Note: the PDK is modified. The flow below ran on IHP SG13G2 with a modified .lib file, in which the cells' delays, pin capacitances and power were randomly rescaled. The results are therefore not those of the original IHP SG13G2. The other PDK files (.lef, .gds, wire RC) are unchanged.

[config.mk]
export PLATFORM = ihp-sg13g2
export DESIGN_NAME = cal_clock_core_flat
export DESIGN_NICKNAME = d
export VERILOG_FILES = /design/src/rtl/cal_pkg.sv /design/src/rtl/cal_clock_core_if.sv /design/src/rtl/cal_weekday.sv /design/src/rtl/cal_clock_core.sv /design/src/flat_wrapper.sv
export SDC_FILE = /design/constraint.sdc
export NUM_CORES = 1
export LEC_CHECK = 0
export BUFFER_PORTS_ARGS = -buffer_cell sg13g2_buf_4
export CORE_MARGIN = 20
export CORE_UTILIZATION = 64
export CTS_BUF_LIST = sg13g2_buf_16
export CTS_CLUSTER_DIAMETER = 80
export DETAILED_ROUTE_END_ITERATION = 7
export LIB_FILES = /design/modified/sg13g2_stdcell_typ_1p20V_25C.lib
export PLACE_DENSITY = 0.92
export SYNTH_ARGS = -nofsm -noshare
export SYNTH_HDL_FRONTEND = slang
export SYNTH_SLANG_ARGS = --single-unit
[constraint.sdc]
create_clock -name clk -period 6.5 [get_ports clk]
set_input_delay 1.3 -clock clk [delete_from_list [all_inputs] [get_ports clk]]
set_output_delay 1.3 -clock clk [all_outputs]
set_load 0.01 [all_outputs]
[src/rtl/cal_pkg.sv]
// Shared widths, weekday codes, load-FSM states and calendar helpers for cal_clock_core.
// The optional alarm is enabled by defining CAL_ALARM_EN.
package cal_pkg;

    localparam int YEAR_W = 14;
    localparam int MON_W  = 4;
    localparam int DAY_W  = 5;
    localparam int HOUR_W = 5;
    localparam int MIN_W  = 6;
    localparam int SEC_W  = 6;
    localparam int WDAY_W = 3;

    localparam logic [WDAY_W-1:0] WD_MON = 3'd1;
    localparam logic [WDAY_W-1:0] WD_TUE = 3'd2;
    localparam logic [WDAY_W-1:0] WD_WED = 3'd3;
    localparam logic [WDAY_W-1:0] WD_THU = 3'd4;
    localparam logic [WDAY_W-1:0] WD_FRI = 3'd5;
    localparam logic [WDAY_W-1:0] WD_SAT = 3'd6;
    localparam logic [WDAY_W-1:0] WD_SUN = 3'd7;

    typedef enum logic [1:0] {
        ST_IDLE  = 2'd0,
        ST_CHECK = 2'd1,
        ST_WDAY  = 2'd2
    } ld_state_e;

    localparam logic [DAY_W-1:0] MONTH_DAYS [12] = '{
        5'd31, 5'd28, 5'd31, 5'd30, 5'd31, 5'd30,
        5'd31, 5'd31, 5'd30, 5'd31, 5'd30, 5'd31
    };

    function automatic logic is_leap(input logic [YEAR_W-1:0] year);
        logic by4;
        logic by100;
        logic by400;
        by4   = ((year % 14'd4)   == 14'd0);
        by100 = ((year % 14'd100) == 14'd0);
        by400 = ((year % 14'd400) == 14'd0);
        return by4 && (!by100 || by400);
    endfunction

    // Out-of-range months report length 0 so any day fails validation.
    function automatic logic [DAY_W-1:0] month_len(input logic [MON_W-1:0] month,
                                                   input logic leap);
        logic [DAY_W-1:0] len;
        len = 5'd0;
        if ((month == 4'd2) && leap) begin
            len = 5'd29;
        end else if ((month >= 4'd1) && (month <= 4'd12)) begin
            len = MONTH_DAYS[month - 4'd1];
        end else begin
            len = 5'd0;
        end
        return len;
    endfunction

endpackage

[src/rtl/cal_clock_core_if.sv]
// Load handshake and time outputs of cal_clock_core; alarm signals exist only with CAL_ALARM_EN.
interface cal_clock_core_if;
    import cal_pkg::*;

    logic              run;
    logic              ld_valid;
    logic              ld_ready;
    logic [YEAR_W-1:0] ld_year;
    logic [MON_W-1:0]  ld_month;
    logic [DAY_W-1:0]  ld_day;
    logic [HOUR_W-1:0] ld_hour;
    logic [MIN_W-1:0]  ld_min;
    logic [SEC_W-1:0]  ld_sec;
    logic              ld_err;
    logic [YEAR_W-1:0] year;
    logic [MON_W-1:0]  month;
    logic [DAY_W-1:0]  day;
    logic [HOUR_W-1:0] hour;
    logic [MIN_W-1:0]  minute;
    logic [SEC_W-1:0]  second;
    logic [WDAY_W-1:0] weekday;
    logic              sec_tick;

`ifdef CAL_ALARM_EN
    logic              alarm_on;
    logic [HOUR_W-1:0] alarm_hour;
    logic [MIN_W-1:0]  alarm_min;
    logic              alarm_hit;

    modport master (
        output run, ld_valid, ld_year, ld_month, ld_day, ld_hour, ld_min, ld_sec,
               alarm_on, alarm_hour, alarm_min,
        input  ld_ready, ld_err, year, month, day, hour, minute, second, weekday,
               sec_tick, alarm_hit
    );

    modport slave (
        input  run, ld_valid, ld_year, ld_month, ld_day, ld_hour, ld_min, ld_sec,
               alarm_on, alarm_hour, alarm_min,
        output ld_ready, ld_err, year, month, day, hour, minute, second, weekday,
               sec_tick, alarm_hit
    );
`else
    modport master (
        output run, ld_valid, ld_year, ld_month, ld_day, ld_hour, ld_min, ld_sec,
        input  ld_ready, ld_err, year, month, day, hour, minute, second, weekday,
               sec_tick
    );

    modport slave (
        input  run, ld_valid, ld_year, ld_month, ld_day, ld_hour, ld_min, ld_sec,
        output ld_ready, ld_err, year, month, day, hour, minute, second, weekday,
               sec_tick
    );
`endif

endinterface

[src/rtl/cal_weekday.sv]
// Combinational Gregorian weekday (Sakamoto), result 1=Mon .. 7=Sun.
module cal_weekday
    import cal_pkg::*;
(
    input  logic [YEAR_W-1:0] year,
    input  logic [MON_W-1:0]  month,
    input  logic [DAY_W-1:0]  day,
    output logic [WDAY_W-1:0] wday
);

    logic [15:0]       y_s;
    logic [15:0]       t_s;
    logic [15:0]       sum_s;
    logic [WDAY_W-1:0] rem_s;

    // Jan/Feb count as months of the previous year; y/4 - y/100 + y/400 adds leap days.
    always_comb begin
        y_s   = 16'd0;
        t_s   = 16'd0;
        sum_s = 16'd0;
        rem_s = 3'd0;
        wday  = WD_SUN;
        case (month)
            4'd1:    t_s = 16'd0;
            4'd2:    t_s = 16'd3;
            4'd3:    t_s = 16'd2;
            4'd4:    t_s = 16'd5;
            4'd5:    t_s = 16'd0;
            4'd6:    t_s = 16'd3;
            4'd7:    t_s = 16'd5;
            4'd8:    t_s = 16'd1;
            4'd9:    t_s = 16'd4;
            4'd10:   t_s = 16'd6;
            4'd11:   t_s = 16'd2;
            4'd12:   t_s = 16'd4;
            default: t_s = 16'd0;
        endcase
        if (month < 4'd3) begin
            y_s = {2'b00, year} - 16'd1;
        end else begin
            y_s = {2'b00, year};
        end
        sum_s = y_s + (y_s / 16'd4) - (y_s / 16'd100) + (y_s / 16'd400) + t_s + {11'd0, day};
        rem_s = 3'(sum_s % 16'd7);
        if (rem_s == 3'd0) begin
            wday = WD_SUN;
        end else begin
            wday = rem_s;
        end
    end

endmodule

[src/rtl/cal_clock_core.sv]
// Second-resolution Gregorian calendar clock with validated load handshake.
// Define CAL_ALARM_EN to add the hour:minute alarm.
module cal_clock_core
    import cal_pkg::*;
#(
    parameter int CLK_HZ    = 100000000,
    parameter int YEAR_MIN  = 1,
    parameter int YEAR_MAX  = 9999,
    parameter int RST_YEAR  = 2023,
    parameter int RST_MONTH = 5,
    parameter int RST_DAY   = 9,
    parameter int RST_HOUR  = 11,
    parameter int RST_MIN   = 59,
    parameter int RST_SEC   = 58,
    parameter int RST_WDAY  = 2
)(
    input  logic             clk,
    input  logic             rst,
    cal_clock_core_if.slave  bus
);

    localparam int                PRE_W  = (CLK_HZ > 1) ? $clog2(CLK_HZ) : 1;
    localparam logic [PRE_W-1:0]  PRE_TC = PRE_W'(CLK_HZ - 1);
    localparam logic [YEAR_W-1:0] YMIN   = YEAR_W'(YEAR_MIN);
    localparam logic [YEAR_W-1:0] YMAX   = YEAR_W'(YEAR_MAX);

    ld_state_e         state_r, state_n;
    logic [PRE_W-1:0]  presc_r;
    logic [YEAR_W-1:0] year_r,  sh_year_r,  inc_year_s;
    logic [MON_W-1:0]  month_r, sh_month_r, inc_month_s;
    logic [DAY_W-1:0]  day_r,   sh_day_r,   inc_day_s;
    logic [HOUR_W-1:0] hour_r,  sh_hour_r,  inc_hour_s;
    logic [MIN_W-1:0]  min_r,   sh_min_r,   inc_min_s;
    logic [SEC_W-1:0]  sec_r,   sh_sec_r,   inc_sec_s;
    logic [WDAY_W-1:0] wday_r,  inc_wday_s, wday_calc_s;
    logic              ld_ready_r, ld_err_r, sec_tick_r;
    logic              tick_s, capture_s, commit_s, err_s, load_ok_s, step_s;

    assign tick_s = bus.run && (presc_r == PRE_TC);
    // Ticks outside IDLE are dropped, not deferred.
    assign step_s = tick_s && (state_r == ST_IDLE);

    assign load_ok_s = (sh_year_r >= YMIN) && (sh_year_r <= YMAX) &&
                       (sh_month_r >= 4'd1) && (sh_month_r <= 4'd12) &&
                       (sh_day_r >= 5'd1) &&
                       (sh_day_r <= month_len(sh_month_r, is_leap(sh_year_r))) &&
                       (sh_hour_r < 5'd24) && (sh_min_r < 6'd60) && (sh_sec_r < 6'd60);

    cal_weekday u_weekday (
        .year  (sh_year_r),
        .month (sh_month_r),
        .day   (sh_day_r),
        .wday  (wday_calc_s)
    );

    // Load FSM next-state and control strobes.
    always_comb begin
        state_n   = state_r;
        capture_s = 1'b0;
        commit_s  = 1'b0;
        err_s     = 1'b0;
        case (state_r)
            ST_IDLE: begin
                if (bus.ld_valid && ld_ready_r) begin
                    capture_s = 1'b1;
                    state_n   = ST_CHECK;
                end else begin
                    state_n   = ST_IDLE;
                end
            end
            ST_CHECK: begin
                if (load_ok_s) begin
                    state_n = ST_WDAY;
                end else begin
                    err_s   = 1'b1;
                    state_n = ST_IDLE;
                end
            end
            ST_WDAY: begin
                commit_s = 1'b1;
                state_n  = ST_IDLE;
            end
            default: state_n = ST_IDLE;
        endcase
    end

    // One-second carry chain from seconds up to the year wrap.
    always_comb begin
        inc_year_s  = year_r;
        inc_month_s = month_r;
        inc_day_s   = day_r;
        inc_hour_s  = hour_r;
        inc_min_s   = min_r;
        inc_sec_s   = sec_r;
        inc_wday_s  = wday_r;
        if (sec_r == 6'd59) begin
            inc_sec_s = 6'd0;
            if (min_r == 6'd59) begin
                inc_min_s = 6'd0;
                if (hour_r == 5'd23) begin
                    inc_hour_s = 5'd0;
                    inc_wday_s = (wday_r == WD_SUN) ? WD_MON : (wday_r + 3'd1);
                    if (day_r == month_len(month_r, is_leap(year_r))) begin
                        inc_day_s = 5'd1;
                        if (month_r == 4'd12) begin
                            inc_month_s = 4'd1;
                            inc_year_s  = (year_r == YMAX) ? YMIN : (year_r + 14'd1);
                        end else begin
                            inc_month_s = month_r + 4'd1;
                        end
                    end else begin
                        inc_day_s = day_r + 5'd1;
                    end
                end else begin
                    inc_hour_s = hour_r + 5'd1;
                end
            end else begin
                inc_min_s = min_r + 6'd1;
            end
        end else begin
            inc_sec_s = sec_r + 6'd1;
        end
    end

    // FSM state and handshake status registers.
    always_ff @(posedge clk) begin
        if (rst) begin
            state_r    <= ST_IDLE;
            ld_ready_r <= 1'b1;
            ld_err_r   <= 1'b0;
        end else begin
            state_r    <= state_n;
            ld_ready_r <= (state_n == ST_IDLE);
            ld_err_r   <= err_s;
        end
    end

    // Shadow copy of the requested time, validated before it is committed.
    always_ff @(posedge clk) begin
        if (rst) begin
            sh_year_r  <= 14'd0;
            sh_month_r <= 4'd0;
            sh_day_r   <= 5'd0;
            sh_hour_r  <= 5'd0;
            sh_min_r   <= 6'd0;
            sh_sec_r   <= 6'd0;
        end else if (capture_s) begin
            sh_year_r  <= bus.ld_year;
            sh_month_r <= bus.ld_month;
            sh_day_r   <= bus.ld_day;
            sh_hour_r  <= bus.ld_hour;
            sh_min_r   <= bus.ld_min;
            sh_sec_r   <= bus.ld_sec;
        end else begin
            sh_year_r  <= sh_year_r;
            sh_month_r <= sh_month_r;
            sh_day_r   <= sh_day_r;
            sh_hour_r  <= sh_hour_r;
            sh_min_r   <= sh_min_r;
            sh_sec_r   <= sh_sec_r;
        end
    end

    // Second prescaler; restarts on commit so a loaded time gets a full second.
    always_ff @(posedge clk) begin
        if (rst || commit_s) begin
            presc_r <= '0;
        end else if (tick_s) begin
            presc_r <= '0;
        end else if (bus.run) begin
            presc_r <= presc_r + 1'b1;
        end else begin
            presc_r <= presc_r;
        end
    end

    // Time-of-day registers: load commit has priority over a second step.
    always_ff @(posedge clk) begin
        if (rst) begin
            year_r     <= YEAR_W'(RST_YEAR);
            month_r    <= MON_W'(RST_MONTH);
            day_r      <= DAY_W'(RST_DAY);
            hour_r     <= HOUR_W'(RST_HOUR);
            min_r      <= MIN_W'(RST_MIN);
            sec_r      <= SEC_W'(RST_SEC);
            wday_r     <= WDAY_W'(RST_WDAY);
            sec_tick_r <= 1'b0;
        end else if (commit_s) begin
            year_r     <= sh_year_r;
            month_r    <= sh_month_r;
            day_r      <= sh_day_r;
            hour_r     <= sh_hour_r;
            min_r      <= sh_min_r;
            sec_r      <= sh_sec_r;
            wday_r     <= wday_calc_s;
            sec_tick_r <= 1'b0;
        end else if (step_s) begin
            year_r     <= inc_year_s;
            month_r    <= inc_month_s;
            day_r      <= inc_day_s;
            hour_r     <= inc_hour_s;
            min_r      <= inc_min_s;
            sec_r      <= inc_sec_s;
            wday_r     <= inc_wday_s;
            sec_tick_r <= 1'b1;
        end else begin
            sec_tick_r <= 1'b0;
        end
    end

`ifdef CAL_ALARM_EN
    logic alarm_hit_r;

    // Alarm fires only on a counted second reaching hh:mm:00, never on a load.
    always_ff @(posedge clk) begin
        if (rst) begin
            alarm_hit_r <= 1'b0;
        end else begin
            alarm_hit_r <= step_s && bus.alarm_on &&
                           (inc_hour_s == bus.alarm_hour) &&
                           (inc_min_s == bus.alarm_min) && (inc_sec_s == 6'd0);
        end
    end

    assign bus.alarm_hit = alarm_hit_r;
`endif

    assign bus.ld_ready = ld_ready_r;
    assign bus.ld_err   = ld_err_r;
    assign bus.sec_tick = sec_tick_r;
    assign bus.year     = year_r;
    assign bus.month    = month_r;
    assign bus.day      = day_r;
    assign bus.hour     = hour_r;
    assign bus.minute   = min_r;
    assign bus.second   = sec_r;
    assign bus.weekday  = wday_r;

endmodule

[src/flat_wrapper.sv]
// flat-port wrapper written by rule: the top's interface ports become plain ports
module cal_clock_core_flat import cal_pkg::*;
#(
    parameter int CLK_HZ    = 100000000,
    parameter int YEAR_MIN  = 1,
    parameter int YEAR_MAX  = 9999,
    parameter int RST_YEAR  = 2023,
    parameter int RST_MONTH = 5,
    parameter int RST_DAY   = 9,
    parameter int RST_HOUR  = 11,
    parameter int RST_MIN   = 59,
    parameter int RST_SEC   = 58,
    parameter int RST_WDAY  = 2
)
  (clk, rst, bus_run, bus_ld_valid, bus_ld_year, bus_ld_month, bus_ld_day, bus_ld_hour, bus_ld_min, bus_ld_sec, bus_ld_ready, bus_ld_err, bus_year, bus_month, bus_day, bus_hour, bus_minute, bus_second, bus_weekday, bus_sec_tick);
  cal_clock_core_if bus_i ();
  input  logic clk;
  input  logic rst;
  input wire logic [$bits(bus_i.run)-1:0] bus_run;
  input wire logic [$bits(bus_i.ld_valid)-1:0] bus_ld_valid;
  input wire logic [$bits(bus_i.ld_year)-1:0] bus_ld_year;
  input wire logic [$bits(bus_i.ld_month)-1:0] bus_ld_month;
  input wire logic [$bits(bus_i.ld_day)-1:0] bus_ld_day;
  input wire logic [$bits(bus_i.ld_hour)-1:0] bus_ld_hour;
  input wire logic [$bits(bus_i.ld_min)-1:0] bus_ld_min;
  input wire logic [$bits(bus_i.ld_sec)-1:0] bus_ld_sec;
  output wire logic [$bits(bus_i.ld_ready)-1:0] bus_ld_ready;
  output wire logic [$bits(bus_i.ld_err)-1:0] bus_ld_err;
  output wire logic [$bits(bus_i.year)-1:0] bus_year;
  output wire logic [$bits(bus_i.month)-1:0] bus_month;
  output wire logic [$bits(bus_i.day)-1:0] bus_day;
  output wire logic [$bits(bus_i.hour)-1:0] bus_hour;
  output wire logic [$bits(bus_i.minute)-1:0] bus_minute;
  output wire logic [$bits(bus_i.second)-1:0] bus_second;
  output wire logic [$bits(bus_i.weekday)-1:0] bus_weekday;
  output wire logic [$bits(bus_i.sec_tick)-1:0] bus_sec_tick;
  assign bus_i.run = bus_run;
  assign bus_i.ld_valid = bus_ld_valid;
  assign bus_i.ld_year = bus_ld_year;
  assign bus_i.ld_month = bus_ld_month;
  assign bus_i.ld_day = bus_ld_day;
  assign bus_i.ld_hour = bus_ld_hour;
  assign bus_i.ld_min = bus_ld_min;
  assign bus_i.ld_sec = bus_ld_sec;
  assign bus_ld_ready = bus_i.ld_ready;
  assign bus_ld_err = bus_i.ld_err;
  assign bus_year = bus_i.year;
  assign bus_month = bus_i.month;
  assign bus_day = bus_i.day;
  assign bus_hour = bus_i.hour;
  assign bus_minute = bus_i.minute;
  assign bus_second = bus_i.second;
  assign bus_weekday = bus_i.weekday;
  assign bus_sec_tick = bus_i.sec_tick;
  cal_clock_core #(.CLK_HZ(CLK_HZ), .YEAR_MIN(YEAR_MIN), .YEAR_MAX(YEAR_MAX), .RST_YEAR(RST_YEAR), .RST_MONTH(RST_MONTH), .RST_DAY(RST_DAY), .RST_HOUR(RST_HOUR), .RST_MIN(RST_MIN), .RST_SEC(RST_SEC), .RST_WDAY(RST_WDAY)) u_core (.clk(clk), .rst(rst), .bus(bus_i));
endmodule
[ihp-sg13g2_excerpts/config.mk]
# Some lines of ihp-sg13g2/config.mk
# A value set with ?= is a default, which the design's own settings replace.
export DONT_USE_CELLS += \
sg13g2_lgcp_1 \
sg13g2_sighold \
sg13g2_slgcp_1 \
sg13g2_dfrbp_2
export CORE_MARGIN ?= 17.5
export PLACE_DENSITY ?= 0.65
export MIN_ROUTING_LAYER    ?= Metal2
export MAX_ROUTING_LAYER    ?= Metal5
[ihp-sg13g2_excerpts/tech.lef]
# Some lines of ihp-sg13g2/lef/sg13g2_tech.lef
LAYER Metal1
  TYPE ROUTING ;
  DIRECTION HORIZONTAL ;
  PITCH 0.42 ;
  WIDTH 0.16 ;
END Metal1
LAYER Metal2
  TYPE ROUTING ;
  DIRECTION VERTICAL ;
  PITCH 0.48 ;
  WIDTH 0.20 ;
END Metal2
LAYER Metal3
  TYPE ROUTING ;
  DIRECTION HORIZONTAL ;
  PITCH 0.42 ;
  WIDTH 0.20 ;
END Metal3
LAYER Metal4
  TYPE ROUTING ;
  DIRECTION VERTICAL ;
  PITCH 0.48 ;
  WIDTH 0.20 ;
END Metal4
LAYER Metal5
  TYPE ROUTING ;
  DIRECTION HORIZONTAL ;
  PITCH 0.42 ;
  WIDTH 0.20 ;
END Metal5
# Some lines of ihp-sg13g2/lef/sg13g2_stdcell.lef
SITE CoreSite
  CLASS CORE ;
  SIZE 0.48 BY 3.78 ;
END CoreSite
[ihp-sg13g2_excerpts/setRC.tcl]
# Some lines of ihp-sg13g2/setRC.tcl
# Resistance in kohm and capacitance in pF, per um of wire. Final timing uses extracted values instead.
set_layer_rc -layer Metal2 -resistance 2.53519E-03 -capacitance 1.69121E-04
set_layer_rc -layer Metal3 -resistance 1.54329E-03 -capacitance 1.82832E-04
set_layer_rc -layer Metal4 -resistance 6.31424E-04 -capacitance 1.66454E-04
set_layer_rc -layer Metal5 -resistance 6.84051E-04 -capacitance 8.57431E-05
set_wire_rc -signal -resistance 2.07259E-03 -capacitance 1.73072E-04
set_wire_rc -clock -resistance 2.48603E-03 -capacitance 1.44812E-04
[ihp-sg13g2_excerpts/modified/cells.lib]
/* modified .lib: these are not the original PDK's values */
/* An excerpt, not the whole library; the values are the modified ones that the flow read. It holds,
   for a selection of cell families, the type with the most instances after synthesis (run 1). It
   also covers part of the worst setup path after synthesis (run 1). Some of that path's arcs have
   their delay table, with only the index points near the path's slews and loads. Where several
   tables fit an arc's edges, the slowest sets its delay; tables that set no delay on this path are
   left out. The other tables are samples, cut to their first index points. Other cells, attributes
   and tables are omitted. */
/* /design/modified/sg13g2_stdcell_typ_1p20V_25C.lib (modified) */
library (sg13g2_stdcell_typ_1p20V_25C) {
  delay_model : table_lookup;
  capacitive_load_unit (1,pf);
  leakage_power_unit : "1pW";
  time_unit : "1ns";
  voltage_unit : "1V";
  nom_voltage : 1.2;
  power_lut_template (POWER_7x7ds1) {
    variable_1 : input_transition_time;
    variable_2 : total_output_net_capacitance;
  }
  lu_table_template (TIMING_DELAY_7x7ds1) {
    variable_1 : input_net_transition;
    variable_2 : total_output_net_capacitance;
  }
  power_lut_template (passive_POWER_7x1ds1) {
    variable_1 : input_transition_time;
  }
  cell (sg13g2_a21oi_1) {
    area : 9.072;
    cell_leakage_power : 155.689;
    pin (Y) {
      direction : "output";
      function : "!((A1*A2)+B1)";
      max_capacitance : 0.3;
      timing () {
        related_pin : "B1";
        timing_sense : negative_unate;
        timing_type : combinational;
        when : "(A1 * !A2)";
        cell_rise (TIMING_DELAY_7x7ds1) {
          index_1 ("0.0186, 0.0966");
          index_2 ("0.001, 0.0234, 0.039");
          values ( \
            "0.0345164, 0.138748, 0.209399", \
            "0.0557499, 0.166233, 0.237077" \
          );
        }
      }
    }
    pin (A1) {
      direction : "input";
      capacitance : 0.00316462;
      rise_capacitance : 0.00313522;
      fall_capacitance : 0.00319402;
    }
    pin (A2) {
      direction : "input";
      capacitance : 0.00320196;
      rise_capacitance : 0.00325061;
      fall_capacitance : 0.00315332;
    }
    pin (B1) {
      direction : "input";
      capacitance : 0.0030222;
      rise_capacitance : 0.00309624;
      fall_capacitance : 0.00294818;
    }
  }
  cell (sg13g2_and2_1) {
    area : 9.072;
    cell_leakage_power : 156.875;
    pin (X) {
      direction : "output";
      function : "(A*B)";
      max_capacitance : 0.3;
    }
    pin (A) {
      direction : "input";
      capacitance : 0.00335618;
      rise_capacitance : 0.00335857;
      fall_capacitance : 0.00335378;
    }
    pin (B) {
      direction : "input";
      capacitance : 0.00334768;
      rise_capacitance : 0.00341814;
      fall_capacitance : 0.00327722;
    }
  }
  cell (sg13g2_and4_1) {
    area : 14.5152;
    pin (X) {
      direction : "output";
      function : "(A*B*C*D)";
      max_capacitance : 0.3;
      timing () {
        related_pin : "B";
        timing_sense : positive_unate;
        timing_type : combinational;
        cell_rise (TIMING_DELAY_7x7ds1) {
          index_1 ("0.0186, 0.0966, 0.174");
          index_2 ("0.001, 0.0234, 0.039");
          values ( \
            "0.0995147, 0.164422, 0.199495", \
            "0.122496, 0.187625, 0.223067", \
            "0.140837, 0.207106, 0.242692" \
          );
        }
      }
    }
    pin (A) {
      direction : "input";
      capacitance : 0.0031281;
      rise_capacitance : 0.00311045;
      fall_capacitance : 0.00314574;
    }
    pin (B) {
      direction : "input";
      capacitance : 0.00329444;
      rise_capacitance : 0.00333994;
      fall_capacitance : 0.00324893;
    }
    pin (C) {
      direction : "input";
      capacitance : 0.00328837;
      rise_capacitance : 0.00334616;
      fall_capacitance : 0.00323058;
    }
    pin (D) {
      direction : "input";
      capacitance : 0.00329888;
      rise_capacitance : 0.00336913;
      fall_capacitance : 0.00322861;
    }
  }
  cell (sg13g2_buf_1) {
    area : 7.2576;
    cell_leakage_power : 185.333;
    pin (X) {
      direction : "output";
      function : "A";
      max_capacitance : 0.3;
      timing () {
        related_pin : "A";
        timing_sense : positive_unate;
        timing_type : combinational;
        cell_fall (TIMING_DELAY_7x7ds1) {
          index_1 ("0.0186, 0.0966, 0.174");
          index_2 ("0.001, 0.0234");
          values ( \
            "0.0453205, 0.0927863", \
            "0.0735139, 0.122237", \
            "0.0906621, 0.140579" \
          );
        }
      }
    }
    pin (A) {
      direction : "input";
      capacitance : 0.00224076;
      rise_capacitance : 0.0022698;
      fall_capacitance : 0.00221171;
    }
  }
  cell (sg13g2_dfrbpq_1) {
    area : 48.9888;
    cell_leakage_power : 576.883;
    pin (Q) {
      direction : "output";
      function : "IQ";
      max_capacitance : 0.3;
      timing () {
        related_pin : "CLK";
        timing_sense : non_unate;
        timing_type : rising_edge;
        cell_fall (TIMING_DELAY_7x7ds1) {
          index_1 ("0.0186, 0.0966");
          index_2 ("0.001, 0.0234, 0.039");
          values ( \
            "0.118799, 0.161021, 0.187673", \
            "0.147758, 0.190077, 0.216834" \
          );
        }
      }
    }
    pin (CLK) {
      direction : "input";
      capacitance : 0.00384986;
      rise_capacitance : 0.0041274;
      fall_capacitance : 0.00352605;
      internal_power () {
        rise_power (passive_POWER_7x1ds1) {
          index_1 ("0.0186, 0.0966, 0.174");
          values ( \
            "0.00817463, 0.00788877, 0.00790831" \
          );
        }
      }
    }
    pin (D) {
      direction : "input";
      capacitance : 0.00197327;
      rise_capacitance : 0.00195925;
      fall_capacitance : 0.00198731;
    }
    pin (RESET_B) {
      direction : "input";
      capacitance : 0.00707046;
      rise_capacitance : 0.00708426;
      fall_capacitance : 0.00705895;
    }
    ff (IQ,IQN) {
      clear : "RESET_B'";
      clocked_on : "CLK";
      next_state : "D";
    }
  }
  cell (sg13g2_inv_1) {
    area : 5.4432;
    cell_leakage_power : 126.636;
    pin (Y) {
      direction : "output";
      function : "!(A)";
      max_capacitance : 0.3;
      timing () {
        related_pin : "A";
        timing_sense : negative_unate;
        timing_type : combinational;
        cell_rise (TIMING_DELAY_7x7ds1) {
          index_1 ("0.0186, 0.0966");
          index_2 ("0.001, 0.0234");
          values ( \
            "0.0215929, 0.0891417", \
            "0.0418251, 0.133748" \
          );
        }
      }
    }
    pin (A) {
      direction : "input";
      capacitance : 0.00395708;
      rise_capacitance : 0.0040285;
      fall_capacitance : 0.00388568;
    }
  }
  cell (sg13g2_mux2_1) {
    area : 18.144;
    cell_leakage_power : 293.143;
    pin (X) {
      direction : "output";
      function : "(!S*A0)+(S*A1)";
      max_capacitance : 0.3;
      timing () {
        related_pin : "A0";
        timing_sense : positive_unate;
        timing_type : combinational;
        cell_rise (TIMING_DELAY_7x7ds1) {
          index_1 ("0.0186, 0.0966");
          index_2 ("0.001, 0.0234, 0.039");
          values ( \
            "0.0637652, 0.120764, 0.156591", \
            "0.0924288, 0.149696, 0.185601" \
          );
        }
      }
    }
    pin (A0) {
      direction : "input";
      capacitance : 0.00389277;
      rise_capacitance : 0.00395221;
      fall_capacitance : 0.00383331;
    }
    pin (A1) {
      direction : "input";
      capacitance : 0.00403845;
      rise_capacitance : 0.00409766;
      fall_capacitance : 0.00397925;
    }
    pin (S) {
      direction : "input";
      capacitance : 0.00707043;
      rise_capacitance : 0.00713523;
      fall_capacitance : 0.00700564;
    }
  }
  cell (sg13g2_nand2_1) {
    area : 7.2576;
    cell_leakage_power : 142.18;
    pin (Y) {
      direction : "output";
      function : "!(A*B)";
      max_capacitance : 0.3;
      internal_power () {
        related_pin : "B";
        rise_power (POWER_7x7ds1) {
          index_1 ("0.0186, 0.0966, 0.174");
          index_2 ("0.001, 0.0234");
          values ( \
            "0.00210997, 0.00226955", \
            "0.00194495, 0.00212231", \
            "0.00207079, 0.0020556" \
          );
        }
      }
    }
    pin (A) {
      direction : "input";
      capacitance : 0.00300137;
      rise_capacitance : 0.00304475;
      fall_capacitance : 0.00295799;
    }
    pin (B) {
      direction : "input";
      capacitance : 0.00309724;
      rise_capacitance : 0.00321987;
      fall_capacitance : 0.00297461;
    }
  }
  cell (sg13g2_nand4_1) {
    area : 10.8864;
    pin (Y) {
      direction : "output";
      function : "!(A*B*C*D)";
      max_capacitance : 0.3;
      timing () {
        related_pin : "D";
        timing_sense : negative_unate;
        timing_type : combinational;
        cell_fall (TIMING_DELAY_7x7ds1) {
          index_1 ("0.0186, 0.0966");
          index_2 ("0.001, 0.0234");
          values ( \
            "0.0771494, 0.242628", \
            "0.101178, 0.269686" \
          );
        }
      }
    }
    pin (A) {
      direction : "input";
      capacitance : 0.00298587;
      rise_capacitance : 0.00301857;
      fall_capacitance : 0.00295316;
    }
    pin (B) {
      direction : "input";
      capacitance : 0.00313075;
      rise_capacitance : 0.00323126;
      fall_capacitance : 0.00303024;
    }
    pin (C) {
      direction : "input";
      capacitance : 0.00315023;
      rise_capacitance : 0.00326396;
      fall_capacitance : 0.00303651;
    }
    pin (D) {
      direction : "input";
      capacitance : 0.00311931;
      rise_capacitance : 0.00324612;
      fall_capacitance : 0.00299252;
    }
  }
  cell (sg13g2_nor2_1) {
    area : 7.2576;
    cell_leakage_power : 172.481;
    pin (Y) {
      direction : "output";
      function : "!(A+B)";
      max_capacitance : 0.3;
    }
    pin (A) {
      direction : "input";
      capacitance : 0.00443939;
      rise_capacitance : 0.00439778;
      fall_capacitance : 0.004481;
    }
    pin (B) {
      direction : "input";
      capacitance : 0.00426183;
      rise_capacitance : 0.00436944;
      fall_capacitance : 0.0041542;
    }
  }
  cell (sg13g2_nor4_2) {
    area : 21.7728;
    pin (Y) {
      direction : "output";
      function : "!(A+B+C+D)";
      max_capacitance : 0.6;
      timing () {
        related_pin : "A";
        timing_sense : negative_unate;
        timing_type : combinational;
        cell_rise (TIMING_DELAY_7x7ds1) {
          index_1 ("0.0186, 0.0966, 0.174");
          index_2 ("0.001, 0.0468, 0.078");
          values ( \
            "0.0689465, 0.239391, 0.353706", \
            "0.0847292, 0.255514, 0.37024", \
            "0.0950547, 0.267625, 0.382482" \
          );
        }
      }
    }
    pin (A) {
      direction : "input";
      capacitance : 0.00840796;
      rise_capacitance : 0.00831083;
      fall_capacitance : 0.00850508;
    }
    pin (B) {
      direction : "input";
      capacitance : 0.00834705;
      rise_capacitance : 0.00832172;
      fall_capacitance : 0.00837237;
    }
    pin (C) {
      direction : "input";
      capacitance : 0.00828121;
      rise_capacitance : 0.00832222;
      fall_capacitance : 0.0082402;
    }
    pin (D) {
      direction : "input";
      capacitance : 0.0080796;
      rise_capacitance : 0.00834927;
      fall_capacitance : 0.00780992;
    }
  }
  cell (sg13g2_o21ai_1) {
    area : 9.072;
    cell_leakage_power : 214.022;
    pin (Y) {
      direction : "output";
      function : "!((A1+A2)*B1)";
      max_capacitance : 0.3;
      timing () {
        related_pin : "A1";
        timing_sense : negative_unate;
        timing_type : combinational;
        cell_rise (TIMING_DELAY_7x7ds1) {
          index_1 ("0.0186, 0.0966, 0.174");
          index_2 ("0.001, 0.0234");
          values ( \
            "0.043447, 0.145358", \
            "0.0619764, 0.166421", \
            "0.0740246, 0.184447" \
          );
        }
      }
      internal_power () {
        related_pin : "B1";
        rise_power (POWER_7x7ds1) {
          index_1 ("0.0186, 0.0966, 0.174");
          index_2 ("0.001, 0.0234");
          values ( \
            "0.00176066, 0.00229458", \
            "0.00160122, 0.0020492", \
            "0.00175537, 0.00189881" \
          );
        }
      }
    }
    pin (A1) {
      direction : "input";
      capacitance : 0.00350641;
      rise_capacitance : 0.00360275;
      fall_capacitance : 0.00341008;
    }
    pin (A2) {
      direction : "input";
      capacitance : 0.00347422;
      rise_capacitance : 0.00366864;
      fall_capacitance : 0.00327981;
    }
    pin (B1) {
      direction : "input";
      capacitance : 0.00333802;
      rise_capacitance : 0.0034316;
      fall_capacitance : 0.00324443;
    }
  }
  cell (sg13g2_or2_1) {
    area : 9.072;
    cell_leakage_power : 216.003;
    pin (X) {
      direction : "output";
      function : "(A+B)";
      max_capacitance : 0.3;
    }
    pin (A) {
      direction : "input";
      capacitance : 0.00259219;
      rise_capacitance : 0.00258227;
      fall_capacitance : 0.0026021;
    }
    pin (B) {
      direction : "input";
      capacitance : 0.00241198;
      rise_capacitance : 0.00246641;
      fall_capacitance : 0.00235753;
    }
  }
  cell (sg13g2_or3_1) {
    area : 12.7008;
    pin (X) {
      direction : "output";
      function : "(A+B+C)";
      max_capacitance : 0.3;
      timing () {
        related_pin : "A";
        timing_sense : positive_unate;
        timing_type : combinational;
        cell_fall (TIMING_DELAY_7x7ds1) {
          index_1 ("0.0186, 0.0966");
          index_2 ("0.001, 0.0234");
          values ( \
            "0.134295, 0.209988", \
            "0.161573, 0.237423" \
          );
        }
      }
    }
    pin (A) {
      direction : "input";
      capacitance : 0.00272394;
      rise_capacitance : 0.00273505;
      fall_capacitance : 0.00271284;
    }
    pin (B) {
      direction : "input";
      capacitance : 0.00265401;
      rise_capacitance : 0.0026926;
      fall_capacitance : 0.00261542;
    }
    pin (C) {
      direction : "input";
      capacitance : 0.00252323;
      rise_capacitance : 0.00262436;
      fall_capacitance : 0.00242212;
    }
  }
  cell (sg13g2_tiehi) {
    area : 7.2576;
    cell_leakage_power : 115.552;
    pin (L_HI) {
      direction : "output";
      function : "1";
    }
  }
  cell (sg13g2_xnor2_1) {
    area : 14.5152;
    cell_leakage_power : 317.47;
    pin (Y) {
      direction : "output";
      function : "!(A^B)";
      max_capacitance : 0.3;
      timing () {
        related_pin : "A";
        timing_sense : non_unate;
        timing_type : combinational;
        cell_rise (TIMING_DELAY_7x7ds1) {
          index_1 ("0.0186, 0.0966, 0.174");
          index_2 ("0.001, 0.0234");
          values ( \
            "0.0299179, 0.102528", \
            "0.0450658, 0.120221", \
            "0.054476, 0.135502" \
          );
        }
      }
    }
    pin (A) {
      direction : "input";
      capacitance : 0.0062964;
      rise_capacitance : 0.00633358;
      fall_capacitance : 0.00625923;
    }
    pin (B) {
      direction : "input";
      capacitance : 0.00569891;
      rise_capacitance : 0.00572276;
      fall_capacitance : 0.00567505;
    }
  }
}
The following results are with the modified .lib, not the original.
# Use of the excerpt's cells after synthesis (run 1)
[synth_cells_by_type] cell_type="nand2_1" n=276 area_um2=2003.1
[synth_cells_by_type] cell_type="o21ai_1" n=211 area_um2=1914.2
[synth_cells_by_type] cell_type="nor2_1" n=210 area_um2=1524.1
[synth_cells_by_type] cell_type="buf_1" n=196 area_um2=1422.5
[synth_cells_by_type] cell_type="a21oi_1" n=187 area_um2=1696.5
[synth_cells_by_type] cell_type="dfrbpq_1" n=118 area_um2=5780.7
[synth_cells_by_type] cell_type="xnor2_1" n=105 area_um2=1524.1
[synth_cells_by_type] cell_type="inv_1" n=80 area_um2=435.5
[synth_cells_by_type] cell_type="and2_1" n=63 area_um2=571.5
[synth_cells_by_type] cell_type="nand4_1" n=49 area_um2=533.4
[synth_cells_by_type] cell_type="or2_1" n=36 area_um2=326.6
[synth_cells_by_type] cell_type="mux2_1" n=28 area_um2=508.0
[synth_cells_by_type] cell_type="or3_1" n=18 area_um2=228.6
[synth_cells_by_type] cell_type="and4_1" n=13 area_um2=188.7
[synth_cells_by_type] cell_type="nor4_2" n=7 area_um2=152.4
[synth_cells_by_type] cell_type="tiehi" n=1 area_um2=7.3
[synth_cells_by_type] cell_type="other types (23)" n=662 area_um2=7629.3
[synth_cells_by_type] cell_type="all cells" n=2260 area_um2=26446.4

# Slew, load and delay along the worst setup path after synthesis (run 1)
# No wires, ideal clock.
[synth_launch] path_kind="register -> register" launch_clk_at_ns=0.0000
[synth_path_arcs] cell_type="dfrbpq_1" pins="CLK->Q" edges="rise->fall" input_transition_ns=0.0000 load_cap_pF=0.0166 arc_delay_ns=0.1413 t_out_ns=0.1413
[synth_path_arcs] cell_type="buf_16" pins="A->X" edges="fall->fall" input_transition_ns=0.0456 load_cap_pF=0.0362 arc_delay_ns=0.0707 t_out_ns=0.2120
[synth_path_arcs] cell_type="nor4_2" pins="A->Y" edges="fall->rise" input_transition_ns=0.0203 load_cap_pF=0.0159 arc_delay_ns=0.1248 t_out_ns=0.3368
[synth_path_arcs] cell_type="nand2_2" pins="A->Y" edges="rise->fall" input_transition_ns=0.1200 load_cap_pF=0.0035 arc_delay_ns=0.0551 t_out_ns=0.3920
[synth_path_arcs] cell_type="buf_4" pins="A->X" edges="fall->fall" input_transition_ns=0.0385 load_cap_pF=0.0375 arc_delay_ns=0.0837 t_out_ns=0.4757
[synth_path_arcs] cell_type="o21ai_1" pins="A1->Y" edges="fall->rise" input_transition_ns=0.0373 load_cap_pF=0.0026 arc_delay_ns=0.0554 t_out_ns=0.5311
[synth_path_arcs] cell_type="buf_2" pins="A->X" edges="rise->rise" input_transition_ns=0.0427 load_cap_pF=0.0129 arc_delay_ns=0.0740 t_out_ns=0.6050
[synth_path_arcs] cell_type="nand4_1" pins="D->Y" edges="rise->fall" input_transition_ns=0.0336 load_cap_pF=0.0026 arc_delay_ns=0.0932 t_out_ns=0.6983
[synth_path_arcs] cell_type="buf_2" pins="A->X" edges="fall->fall" input_transition_ns=0.0725 load_cap_pF=0.0128 arc_delay_ns=0.0879 t_out_ns=0.7862
[synth_path_arcs] cell_type="a221oi_1" pins="A1->Y" edges="fall->rise" input_transition_ns=0.0296 load_cap_pF=0.0026 arc_delay_ns=0.0979 t_out_ns=0.8841
[synth_path_arcs] cell_type="buf_2" pins="A->X" edges="rise->rise" input_transition_ns=0.0804 load_cap_pF=0.0162 arc_delay_ns=0.0940 t_out_ns=0.9781
[synth_path_arcs] cell_type="and4_1" pins="B->X" edges="rise->rise" input_transition_ns=0.0401 load_cap_pF=0.0086 arc_delay_ns=0.1280 t_out_ns=1.1060
[synth_path_arcs] cell_type="[... 35 more ...]"
[synth_path_arcs] cell_type="buf_1" pins="A->X" edges="fall->fall" input_transition_ns=0.0535 load_cap_pF=0.0158 arc_delay_ns=0.0897 t_out_ns=4.7477
[synth_path_arcs] cell_type="nand4_1" pins="B->Y" edges="fall->rise" input_transition_ns=0.0500 load_cap_pF=0.0032 arc_delay_ns=0.0462 t_out_ns=4.7939
[synth_path_arcs] cell_type="nand4_1" pins="B->Y" edges="rise->fall" input_transition_ns=0.0450 load_cap_pF=0.0026 arc_delay_ns=0.0860 t_out_ns=4.8799
[synth_path_arcs] cell_type="buf_2" pins="A->X" edges="fall->fall" input_transition_ns=0.0657 load_cap_pF=0.0112 arc_delay_ns=0.0833 t_out_ns=4.9632
[synth_path_arcs] cell_type="or3_1" pins="B->X" edges="fall->fall" input_transition_ns=0.0275 load_cap_pF=0.0022 arc_delay_ns=0.1367 t_out_ns=5.1000
[synth_path_arcs] cell_type="buf_1" pins="A->X" edges="fall->fall" input_transition_ns=0.0324 load_cap_pF=0.0110 arc_delay_ns=0.0716 t_out_ns=5.1716
[synth_path_arcs] cell_type="and3_2" pins="B->X" edges="fall->fall" input_transition_ns=0.0378 load_cap_pF=0.0072 arc_delay_ns=0.0757 t_out_ns=5.2473
[synth_path_arcs] cell_type="or3_1" pins="A->X" edges="fall->fall" input_transition_ns=0.0226 load_cap_pF=0.0022 arc_delay_ns=0.1398 t_out_ns=5.3871
[synth_path_arcs] cell_type="buf_1" pins="A->X" edges="fall->fall" input_transition_ns=0.0323 load_cap_pF=0.0123 arc_delay_ns=0.0744 t_out_ns=5.4615
[synth_path_arcs] cell_type="a21oi_1" pins="B1->Y" edges="fall->rise" input_transition_ns=0.0411 load_cap_pF=0.0065 arc_delay_ns=0.0665 t_out_ns=5.5280
[synth_path_arcs] cell_type="a21oi_1" pins="A2->Y" edges="rise->fall" input_transition_ns=0.0649 load_cap_pF=0.0031 arc_delay_ns=0.0547 t_out_ns=5.5828
[synth_path_arcs] cell_type="a221oi_1" pins="A2->Y" edges="fall->rise" input_transition_ns=0.0341 load_cap_pF=0.0020 arc_delay_ns=0.1039 t_out_ns=5.6867
[synth_capture] arrival_ns=5.6867 required_ns=6.3973 slack_ns=0.7107

The following results are with the modified .lib, not the original.
==> flow_summary.rst, run 1 <==
.. list-table::
   :header-rows: 1

   * - Metric
     - Value
   * - Critical path capture point type
     - flop
   * - Synthesis warning total
     - 1
   * - Count of cell types in the netlist
     - 39
   * - Max-slew violation count
     - 0
   * - Setup Crit Path Kind
     - reg -> reg
   * - CP Data Required Time
     - ~6.6 ns
   * - Standard-cell row count
     - 53
   * - Time the worst path needs with I/O delays and setup
     - 6.467 ns
   * - Fraction of layout instances using a drive strength above 1
     - 0.1062
   * - Worst clock skew
     - approximately 0.012 ns
   * - Port Buffers
     - 89
   * - Per-instance average area after synthesis
     - 11.70 sq um
   * - Share of the clock period used by the worst path after layout
     - 0.9949
   * - Biggest area consumer among synthesized cells
     - sg13g2_dfrbpq_1
   * - Count of clock tree sinks
     - 118
   * - Root buf cell
     - sg13g2_buf_16
   * - Total gr overflow
     - 0
   * - Final Setup Violations
     - 0
   * - First-pass GRT wire length
     - 104000 um
   * - Mean routed wirelength per cell
     - 28.44 um
   * - Sequential cell area fraction in the yosys report
     - 0.2186
   * - Die outline height
     - 243.3 um
   * - # Max-Cap Violations
     - 0
   * - Least-Margin Pin Slew
     - 0.4127 ns
   * - I/O pin count
     - 90
   * - Insertion delay to the later sink of the worst-skew pair
     - 0.24 ns
   * - Routed length on Metal4
     - ~12000 um
   * - Total length of routed wires
     - slightly above 70000 um
   * - Core region area
     - 40680 sq um
   * - Max stage delay cell, worst path
     - sg13g2_or4_1
   * - Post-synthesis instance area
     - about 26000 sq um
   * - CTS tree
     - built
   * - Drt first-iter violations
     - 2101
   * - CTS Buf Count
     - 49
   * - Final antenna-violating net count
     - 0
   * - Most frequent CP cell
     - sg13g2_a221oi_1
   * - Critical Path Fanout Max
     - 8
   * - Total half-perimeter wirelength after legalization and detailed placement
     - around 48000 um
   * - Cts-stage hold buffer count
     - 0
   * - Slowest cell delay on critical path
     - 0.25 ns
   * - Nature of the critical path startpoint
     - flop
   * - Top cell type's share of synthesized area
     - 0.2186
   * - Achievable clock frequency
     - 154.6 MHz
   * - Relative max-transition margin
     - 0.8354
   * - DRC violations left
     - 0
   * - Iteration count of the initial detailed-routing pass
     - 5
   * - Data arrival at the endpoint of the critical path
     - between 6 and 7 ns
   * - Number of antenna violations at the first check in global routing
     - 0
   * - Topmost layer with routed signal wires
     - Metal5
   * - Synth area leaders
     - sg13g2_dfrbpq_1, sg13g2_nand2_1, sg13g2_o21ai_1
   * - Dominant register cell in the synthesized netlist
     - sg13g2_dfrbpq_1
   * - Number of endpoints with negative hold slack in the final report
     - 0
   * - Clock-pin slew on the worst setup and hold paths
     - about 0.020 ns
   * - Path type of the worst min-delay path
     - reg -> reg
   * - Combined global-route utilization of all metal layers
     - 0.1463
   * - Total die area
     - 59190 sq um
   * - DR WL Metal3
     - 26740 um
   * - Metal2 routed wirelength after detailed routing
     - 32370 um
   * - Net count, final
     - 2568
   * - N_taps
     - 0
   * - Count of inserted antenna diode cells
     - 0
   * - Final weighted congestion in routability-driven placement
     - 0.6137
   * - Area Growth Syn to Fin
     - 15.89%
   * - Initial core utilization
     - 0.6502
   * - Worst Hold Slack
     - 0.2326 ns
   * - Pin count of the biggest net entering global routing
     - 17
   * - Failing checks
     - max-fanout violations
   * - Maximum level of the CTS H-tree
     - 5
   * - Vias per cell
     - 7.347
   * - Vias in the first global route
     - about 16000
   * - Leading cell type by number of instances after synthesis
     - sg13g2_nand2_1
   * - #FFs+latches synth
     - between 100 and 150
   * - Number of max-fanout violations in the final report
     - 1
   * - Clock tree buffer depth
     - 3
   * - Total via count after detailed routing
     - 18600
   * - Die Span X
     - 243.3 um
   * - Syn Inst Count
     - 2260
   * - Run status
     - finished, violations left
   * - Most numerous cell types in the synthesized netlist
     - sg13g2_nand2_1, sg13g2_o21ai_1, sg13g2_nor2_1, sg13g2_buf_1, sg13g2_a21oi_1
through the flow:
| stage | std cells | instance area [sq um] | utilization | setup TNS [ns] | setup WS, ns |
|---|---|---|---|---|---|
| floorplan | 2377 | 27300 | - | 0 | 0.7107 |
| detailed placement | 2332 | 27040 | 0.6647 | -0.7396 | -0.2765 |
| finish | 2532 | 30650 | 0.7535 | 0 | 0.03289 |
| CTS | 2407 | 29460 | 0.7243 | 0 | 0.007088 |
| global route | 2532 | 30650 | 0.7535 | -0.8018 | -0.2825 |
| global placement | 2332 | 27040 | 0.6647 | 0 | 0.07300 |
final timing paths:
kind                  startpoint                    end  slack [ns]  depth (start not counted)
min            u_core.presc_r[0]      u_core.presc_r[0]        0.23                          2
min reg2reg    u_core.presc_r[0]      u_core.presc_r[0]        0.23                          2
max          u_core.sh_year_r[6]  u_core.bus.weekday[0]        0.03                         51
max reg2reg  u_core.sh_year_r[6]  u_core.bus.weekday[0]        0.03                         51
critical path, delay by kind of cell, from the launching register on:
family | cells | cell delay [ns]
DFF | 1 | 0.18
and+or+nand+nor | 21 | 2.64
AOI/OAI and AO/OA | 18 | 2.34
buffers and inverters | 12 | 1.21
layer usage:
metal	vias to the layer above	track usage
Metal5	-	0
Metal4	85	0.02390
Metal3	1882	0.1975
Metal2	8398	0.3875
Metal1	8237	-
flip-flops by register name, summed over array words and instances (netlist names), 6 cells and up:
name / flops
u_core.bus.minute: 6
u_core.bus.second: 6
u_core.bus.year: 14
u_core.presc_r: 27
u_core.sh_min_r: 6
u_core.sh_sec_r: 6
u_core.sh_year_r: 14
cell usage in the layout, fill, tap and decap left out, types with 68 or more instances in the layout:
cell             count
sg13g2_nand2_1     267
sg13g2_buf_1       255
sg13g2_o21ai_1     211
sg13g2_nor2_1      208
sg13g2_a21oi_1     177
sg13g2_tiehi       118
sg13g2_dfrbpq_1    113
sg13g2_nand3_1     112
sg13g2_xnor2_1     105
sg13g2_buf_4        95
sg13g2_inv_1        89
sg13g2_a221oi_1     68
cells by family after synthesis:
| family | count (synthesis) | synth area share |
|---|---|---|
| xor gates and xnor gates | 143 | 0.07849 |
| buffers and inverters | 383 | 0.1217 |
| other | 1 | 0.0002744 |
| AOI/OAI and AO/OA | 591 | 0.2302 |
| muxes | 28 | 0.01921 |
| DFF | 118 | 0.2186 |
| and+or+nand+nor | 996 | 0.3315 |
layout make-up:
type	count	area [sq um]
multi-input cells	1758	17610
flip-flops and latches	118	5790
repair buffers	397	3671
fillers	1687	10030
clock inverters	10	54.43
clock buffers	49	2223
inverters	82	451.8
tie cells	118	856.4
repair_timing:
item                                    in CTS  in global routing
gates cloned                                 0                  0
pin swaps                                    6                 92
resized for setup                            5                 68
endpoints found under the setup margin       3                  3
setup buffers                               16                126
Power of run 1 is left out: the tool's default activity adds up to more than one toggle a clock period on the data nets, which glitch-free logic cannot reach.
==> inputs of run 2 (changes only) <==
==> constraint.sdc (replaced) <==
create_clock -name clk -period 6.5 [get_ports clk]
set_input_delay 0.65 -clock clk [delete_from_list [all_inputs] [get_ports clk]]
set_output_delay 0.65 -clock clk [all_outputs]
set_load 0.01 [all_outputs]
The following results are with the modified .lib, not the original.
==> run 2 against run 1 <==
The flow still finishes with violations (max-fanout violations). First-iteration DRC count is 11% higher. Non-clock buffer count is 9 lower. Count of clock-buffer cells in the layout stayed put. Core utilization fell by 0.058 points. Design area about the same. Cell count is 0.36% lower. Via count is 1.1% higher. Wire length is 2.1% higher. Clock skew up 0.0054 ns. Largest cell class unchanged.
==> flow_summary.rst, run 2 (synthesis gave the netlist of run 1 again) <==
.. list-table::
   :header-rows: 1

   * - Metric
     - Value
   * - Register ranked first by flip-flop count
     - u_core.presc_r
   * - CTS tree
     - built
   * - Combined global-route utilization of all metal layers
     - 0.1483 (+0.002033)
   * - Setup slack of the worst register-to-register path
     - 0.06 ns (+0.03 ns)
   * - Worst flop-to-flop path startpoint
     - u_core.sh_year_r[4]
   * - Post-Place Cell Area
     - 27030 sq um (about the same)
   * - Setup Crit Path Kind
     - reg -> reg
   * - Count of clock tree sinks
     - 118 (unchanged)
   * - Initial core utilization
     - 0.6502 (unchanged)
   * - Metal3 track demand over resource
     - 0.2000 (+0.002501)
   * - Total instance count after detailed placement
     - 2330 (-0.086%)
   * - Vias per cell
     - 7.451 (+1.4%)
   * - End of the worst register-to-register path
     - u_core.bus.weekday[0]
   * - Launching element of the worst setup path
     - u_core.sh_year_r[4]
   * - # Max-Cap Violations
     - 0 (unchanged)
   * - Run status
     - finished, violations left
   * - DRC violations left
     - 0 (unchanged)
   * - Filler Cells Inserted
     - 1644 (-2.5%)
   * - Vias in the first global route
     - 15980 (+0.95%)
   * - Die outline height
     - 243.3 um (unchanged)
   * - Failing checks
     - max-fanout violations
   * - Most common cell after layout, fill and taps aside
     - sg13g2_nand2_1
   * - Total die area
     - 59190 sq um (unchanged)
   * - Core region area
     - 40680 sq um (unchanged)
   * - First-pass GRT wire length
     - 105800 um (+1.7%)
   * - Number of antenna violations at the first check in global routing
     - 0 (unchanged)
   * - Final Setup Violations
     - 0 (unchanged)
   * - Total half-perimeter wirelength after legalization and detailed placement
     - 47710 um (+0.30%)
   * - Slowest cell delay on critical path
     - 0.27 ns (+0.02 ns)
   * - Final antenna-violating net count
     - 0 (unchanged)
   * - Count of inserted antenna diode cells
     - 0 (unchanged)
   * - Flip-flop count of the largest register, all copies and words added
     - 27 (unchanged)
   * - Worst setup path endpoint
     - u_core.bus.weekday[0]
   * - Drt first-iter violations
     - 2325 (+11%)
   * - Port Buffers
     - 89 (unchanged)
   * - Die Span X
     - 243.3 um (unchanged)
   * - Critical Path Fanout Max
     - 8 (unchanged)
   * - Grt peak-use layer
     - Metal2
   * - CP Data Required Time
     - 6.63 ns (about the same)
   * - Clock tree buffer depth
     - 3 (unchanged)
   * - Number of endpoints with negative hold slack in the final report
     - 0 (unchanged)
   * - Relative max-transition margin
     - 0.8324 (-0.003026)
   * - Standard-cell row count
     - 53 (unchanged)
   * - Share of the clock period used by the worst path after layout
     - 0.9903 (-0.004663)
   * - Achievable clock frequency
     - 155.4 MHz (+0.47%)
   * - Total length of routed wires
     - 73520 um (+2.1%)
   * - Pin count of the biggest net entering global routing
     - 17 (unchanged)
   * - Iteration count of the initial detailed-routing pass
     - 5 (unchanged)
   * - Data arrival at the endpoint of the critical path
     - 6.57 ns (-0.04 ns)
   * - Least-Margin Pin Slew
     - 0.4203 ns (+0.007586 ns)
   * - Clock-pin slew on the worst setup and hold paths
     - 0.02 ns (about the same)
   * - GR Metal4 Demand/Resource
     - 0.02227 (-0.001638)
   * - Critical path capture point type
     - flop
   * - Maximum level of the CTS H-tree
     - 5 (unchanged)
   * - Mean routed wirelength per cell
     - 29.14 um (+2.5%)
   * - Utilization after layout
     - 0.7529 (about the same)
   * - Metal2 layer usage reported by global route
     - 0.3952 (+0.007670)
   * - Total via count after detailed routing
     - 18800 (+1.1%)
   * - Total Negative Setup Slacks
     - 0 ns (unchanged)
   * - Path type of the worst min-delay path
     - reg -> reg
   * - Fraction of layout instances using a drive strength above 1
     - 0.1098 (+0.003550)
   * - Net count, final
     - 2559 (-0.35%)
   * - Area Growth Syn to Fin
     - 15.80% (about the same)
   * - Total gr overflow
     - 0 (unchanged)
   * - Final weighted congestion in routability-driven placement
     - 0.6043 (-1.5%)
   * - CTS Buf Count
     - 49 (unchanged)
   * - Cts-stage hold buffer count
     - 0 (unchanged)
   * - Worst clock skew
     - 0.01783 ns (+0.005377 ns)
   * - Number of max-fanout violations in the final report
     - 1 (unchanged)
   * - Most frequent cells in the layout
     - sg13g2_nand2_1, sg13g2_buf_1, sg13g2_o21ai_1
   * - Number of non-filler instances in the completed layout
     - 2523 (-0.36%)
   * - Nature of the critical path startpoint
     - flop
   * - Max stage delay cell, worst path
     - sg13g2_or4_1
   * - Fin area
     - 30630 sq um (about the same)
   * - N_taps
     - 0 (unchanged)
   * - Insertion delay to the later sink of the worst-skew pair
     - 0.25 ns (about the same)
   * - Root buf cell
     - sg13g2_buf_16
   * - I/O pin count
     - 90 (unchanged)
   * - Time the worst path needs with I/O delays and setup
     - 6.437 ns (-0.03031 ns)
   * - Register-to-Register Path Depth
     - 54 (+5.9%)
   * - Max-slew violation count
     - 0 (unchanged)
-- run 2: stage by stage --
step                hold WS [ns]  worst slack, ns
finish                    0.2302          0.06319
floorplan                 0.2133           0.7107
detailed placement        0.2234          -0.1900
CTS                       0.2226         0.007522
global route              0.2392          -0.3156
global placement          0.2205          0.07145
-- run 2: worst min-delay path by stage --
stage	from	to	slack (ns)	cells past startpoint
floorplan	u_core.presc_r[7]	u_core.presc_r[7]	0.21	2
global placement	u_core.sh_sec_r[0]	u_core.bus.second[0]	0.22	2
detailed placement	u_core.presc_r[7]	u_core.presc_r[7]	0.22	2
CTS	u_core.sh_sec_r[0]	u_core.bus.second[0]	0.22	2
global route	u_core.sh_sec_r[0]	u_core.bus.second[0]	0.24	2
finish	u_core.presc_r[7]	u_core.presc_r[7]	0.23	2
-- run 2: what timing repair did --
item,CTS,global route
setup buffers,17,117
gates resized for setup,3,80
setup endpoints to repair,3,3
hold endpoints to repair,0,0
pin swaps,9,85
-- run 2: critical path: cells and delay by family (launching register included) --
kind	cells	cell delay, ns
muxes	2	0.25
and+or+nand+nor	19	2.29
AOI/OAI and AO/OA	19	2.20
buffers and inverters	14	1.42
DFF	1	0.19
-- run 2: metal layers --
layer | share of wire | wire (um)
Metal2 | 0.45 | 33150
Metal3 | 0.37 | 27300
Metal4 | 0.17 | 12680
Metal5 | 0.0053 | 390
-- run 2: cell type report --
type                       count  area, sq um  area share
sequential                   118         5790      0.1890
multi-input combinational   1758        17620      0.5752
clock buffer                  49         2223     0.07257
timing repair buffer         388         3636      0.1187
clock inverter                10        54.43    0.001777
tie                          118        856.4     0.02796
inverter                      82        451.8     0.01475
Power of run 2 is left out for the same reason.
==> inputs of run 3 (changes only) <==
--- a/config.mk
+++ b/config.mk
@@ -7,12 +7,13 @@
 export LEC_CHECK = 0
 export BUFFER_PORTS_ARGS = -buffer_cell sg13g2_buf_4
 export CORE_MARGIN = 20
-export CORE_UTILIZATION = 64
+export CORE_UTILIZATION = 65
 export CTS_BUF_LIST = sg13g2_buf_16
 export CTS_CLUSTER_DIAMETER = 80
 export DETAILED_ROUTE_END_ITERATION = 7
 export LIB_FILES = /design/modified/sg13g2_stdcell_typ_1p20V_25C.lib
-export PLACE_DENSITY = 0.92
+export PLACE_DENSITY = 0.93
 export SYNTH_ARGS = -nofsm -noshare
 export SYNTH_HDL_FRONTEND = slang
+export SYNTH_HIERARCHICAL = 1
 export SYNTH_SLANG_ARGS = --single-unit
The following results are with the modified .lib, not the original.
==> run 3 against run 2 <==
The run ends with max-fanout violations, negative setup slack unresolved. Synthesized cell count rose by 3.1%. Maximum frequency decreased by 2.1%. Clock skew shrank 0.0074 ns. Flip-flop and latch count decreased by 3. First-iteration DRC count rose by 13%. Worst setup slack worse by 0.14 ns. Global-route usage is 1.6 points higher.
==> flow_summary.rst, run 3 <==
.. list-table::
   :header-rows: 1

   * - Metric
     - Value
   * - Fin area
     - 31460 sq um (+2.7%)
   * - Nature of the critical path startpoint
     - flop
   * - First-pass GRT wire length
     - 120400 um (+14%)
   * - DRC violations left
     - 0 (unchanged)
   * - Area Growth Syn to Fin
     - 14.51%
   * - Vias in the first global route
     - 17730 (+11%)
   * - Path type of the worst min-delay path
     - reg -> reg
   * - Achievable clock frequency
     - 152.1 MHz (-2.1%)
   * - Synth area leaders
     - sg13g2_dfrbpq_1, sg13g2_a21oi_1, sg13g2_nand2_1
   * - Count of clock tree sinks
     - 115 (-2.5%)
   * - Run status
     - finished, violations left
   * - Data arrival at the endpoint of the critical path
     - 6.73 ns (+0.16 ns)
   * - Drt first-iter violations
     - 2637 (+13%)
   * - Insertion delay to the later sink of the worst-skew pair
     - 0.25 ns (about the same)
   * - Die Span X
     - 245.6 um (+0.94%)
   * - Relative max-transition margin
     - 0.8207 (-0.01169)
   * - Top cell type's share of synthesized area
     - 0.2051 (-0.01349)
   * - Time the worst path needs with I/O delays and setup
     - 6.576 ns (+0.1391 ns)
   * - Share of the clock period used by the worst path after layout
     - 1.012 (+0.02140)
   * - Net count, final
     - 2661 (+4.0%)
   * - Fraction of layout instances using a drive strength above 1
     - 0.08600 (-0.02379)
   * - Number of max-fanout violations in the final report
     - 1 (unchanged)
   * - Setup Crit Path Kind
     - reg -> reg
   * - Port Buffers
     - 89 (unchanged)
   * - Worst clock skew
     - 0.01038 ns (-0.007446 ns)
   * - Final Setup Violations
     - 3 (+3)
   * - Failing checks
     - max-fanout violations, negative setup slack
   * - Total die area
     - 60310 sq um (+1.9%)
   * - # Max-Cap Violations
     - 0 (unchanged)
   * - Clock tree buffer depth
     - 3 (unchanged)
   * - Biggest area consumer among synthesized cells
     - sg13g2_dfrbpq_1
   * - CTS tree
     - built
   * - CTS Buf Count
     - 49 (unchanged)
   * - I/O pin count
     - 90 (unchanged)
   * - Most frequent cells in the layout
     - sg13g2_nand2_1, sg13g2_nor2_1, sg13g2_buf_1
   * - CP Data Required Time
     - 6.65 ns (+0.02 ns)
   * - Post-synthesis instance area
     - 27470 sq um (+3.9%)
   * - Final setup margin
     - -0.07590 ns (-0.1391 ns)
   * - Standard-cell row count
     - 53 (unchanged)
   * - Post-Place Cell Area
     - 28290 sq um (+4.7%)
   * - Maximum level of the CTS H-tree
     - 5 (unchanged)
   * - Final weighted congestion in routability-driven placement
     - 0.5501 (-9.0%)
   * - #FFs+latches synth
     - 115 (-2.5%)
   * - Register ranked first by flip-flop count
     - u_core/presc_r
   * - Least-Margin Pin Slew
     - 0.4496 ns (+0.02932 ns)
   * - Syn Inst Count
     - 2329 (+3.1%)
   * - Most numerous cell types in the synthesized netlist
     - sg13g2_nand2_1, sg13g2_nor2_1, sg13g2_a21oi_1, sg13g2_o21ai_1, sg13g2_buf_1
   * - Combined global-route utilization of all metal layers
     - 0.1640 (+0.01570)
   * - Initial core utilization
     - 0.6690 (+0.01883)
   * - Most common cell after layout, fill and taps aside
     - sg13g2_nand2_1
   * - Total length of routed wires
     - 80910 um (+10%)
   * - N_taps
     - 0 (unchanged)
   * - Dominant register cell in the synthesized netlist
     - sg13g2_dfrbpq_1
   * - Critical path capture point type
     - flop
   * - Clock-pin slew on the worst setup and hold paths
     - 0.02 ns (about the same)
   * - Max stage delay cell, worst path
     - sg13g2_or4_2
   * - Root buf cell
     - sg13g2_buf_16
   * - Max-slew violation count
     - 0 (unchanged)
   * - Count of inserted antenna diode cells
     - 0 (unchanged)
   * - Slowest cell delay on critical path
     - 0.28 ns (about the same)
   * - Vias per cell
     - 7.740 (+3.9%)
   * - Total via count after detailed routing
     - 20340 (+8.2%)
   * - Die outline height
     - 245.6 um (+0.94%)
   * - Area of combinational cells with multiple inputs
     - 18870 sq um (+7.1%)
   * - Number of antenna violations at the first check in global routing
     - 0 (unchanged)
   * - Final antenna-violating net count
     - 0 (unchanged)
   * - Pin count of the biggest net entering global routing
     - 17 (unchanged)
   * - Utilization after layout
     - 0.7661 (+0.01318)
   * - Mean routed wirelength per cell
     - 30.79 um (+5.6%)
   * - Count of cell types in the netlist
     - 44 (+13%)
   * - Flip-flop count of the largest register, all copies and words added
     - 27 (unchanged)
   * - Critical Path Fanout Max
     - 7 (-1)
   * - Iteration count of the initial detailed-routing pass
     - 5 (unchanged)
   * - FF/Latch Area
     - 5636 sq um (-2.7%)
   * - Synthesis warning total
     - 5 (+4)
   * - Filler Cells Inserted
     - 1563 (-4.9%)
   * - Most frequent CP cell
     - sg13g2_nand3_1
   * - Per-instance average area after synthesis
     - 11.80 sq um (+0.79%)
   * - Number of endpoints with negative hold slack in the final report
     - 0 (unchanged)
   * - Sequential cell area fraction in the yosys report
     - 0.2051 (-0.01349)
   * - Total half-perimeter wirelength after legalization and detailed placement
     - 49190 um (+3.1%)
   * - Core region area
     - 41060 sq um (+0.95%)
   * - Total gr overflow
     - 0 (unchanged)
   * - Leading cell type by number of instances after synthesis
     - sg13g2_nand2_1
[run 3: timing repair]
item                                    in CTS  in global routing
hold buffers                                 0                  0
endpoints found under the setup margin       3                  3
pin swaps                                   11                 47
setup buffers                               23                 69
gates resized for setup                      1                 43
[run 3: through the flow]
stage               cells  worst slack (ns)  setup TNS (ns)  hold slack [ns]
finish               2628          -0.07590         -0.1390           0.2408
global route         2628           -0.3112         -0.8439           0.2528
floorplan            2443            0.6121               0           0.2133
CTS                  2559          -0.01553        -0.01553           0.2411
detailed placement   2474           -0.2796         -0.6976           0.2217
global placement     2474           0.08075               0           0.2193
[run 3: worst paths after layout]
check	start	endpoint	slack, ns	cells past startpoint
max reg2reg	u_core/sh_year_r[4]	u_core/bus.weekday[1]	-0.08	55
min reg2reg	u_core/sh_sec_r[0]	u_core/bus.second[0]	0.24	2
min	u_core/sh_sec_r[0]	u_core/bus.second[0]	0.24	2
max	u_core/sh_year_r[4]	u_core/bus.weekday[1]	-0.08	55
[run 3: critical path: cells and delay by family, from the launching register on]
family | cells | cell delay, ns
mux | 2 | 0.25
flops | 1 | 0.18
compound gates | 17 | 1.78
simple gates | 23 | 3.04
buf+inv | 13 | 1.26
[run 3: layout make-up]
type                    count  area share
multi-input cells        1892      0.5998
flip-flops and latches    115      0.1791
repair buffers            355      0.1057
clock buffers              49     0.07065
tie cells                 115     0.02653
inverters                  89     0.01586
clock inverters            13    0.002249
[run 3: kinds of logic (layout without fill, tap and decap cells)]
family / after synthesis / after routing / share of synthesized area
buf+inv: 321 / 506 / 0.1116
other cells: 1 / 115 / 0.0002642
compound gates: 637 / 637 / 0.2400
simple gates: 1093 / 1093 / 0.3515
xor+xnor: 118 / 118 / 0.06235
mux: 44 / 44 / 0.02913
flops: 115 / 115 / 0.2051
[run 3: metal layers]
| metal | vias up | wire (um) | global-route usage |
|---|---|---|---|
| Metal2 | 9099 | 34410 | 0.4252 |
| Metal5 | - | 418 | 0.0003409 |
| Metal4 | 93 | 15950 | 0.04617 |
| Metal1 | 8726 | - | - |
| Metal3 | 2424 | 30130 | 0.2135 |
Power of run 3 is left out for the same reason.
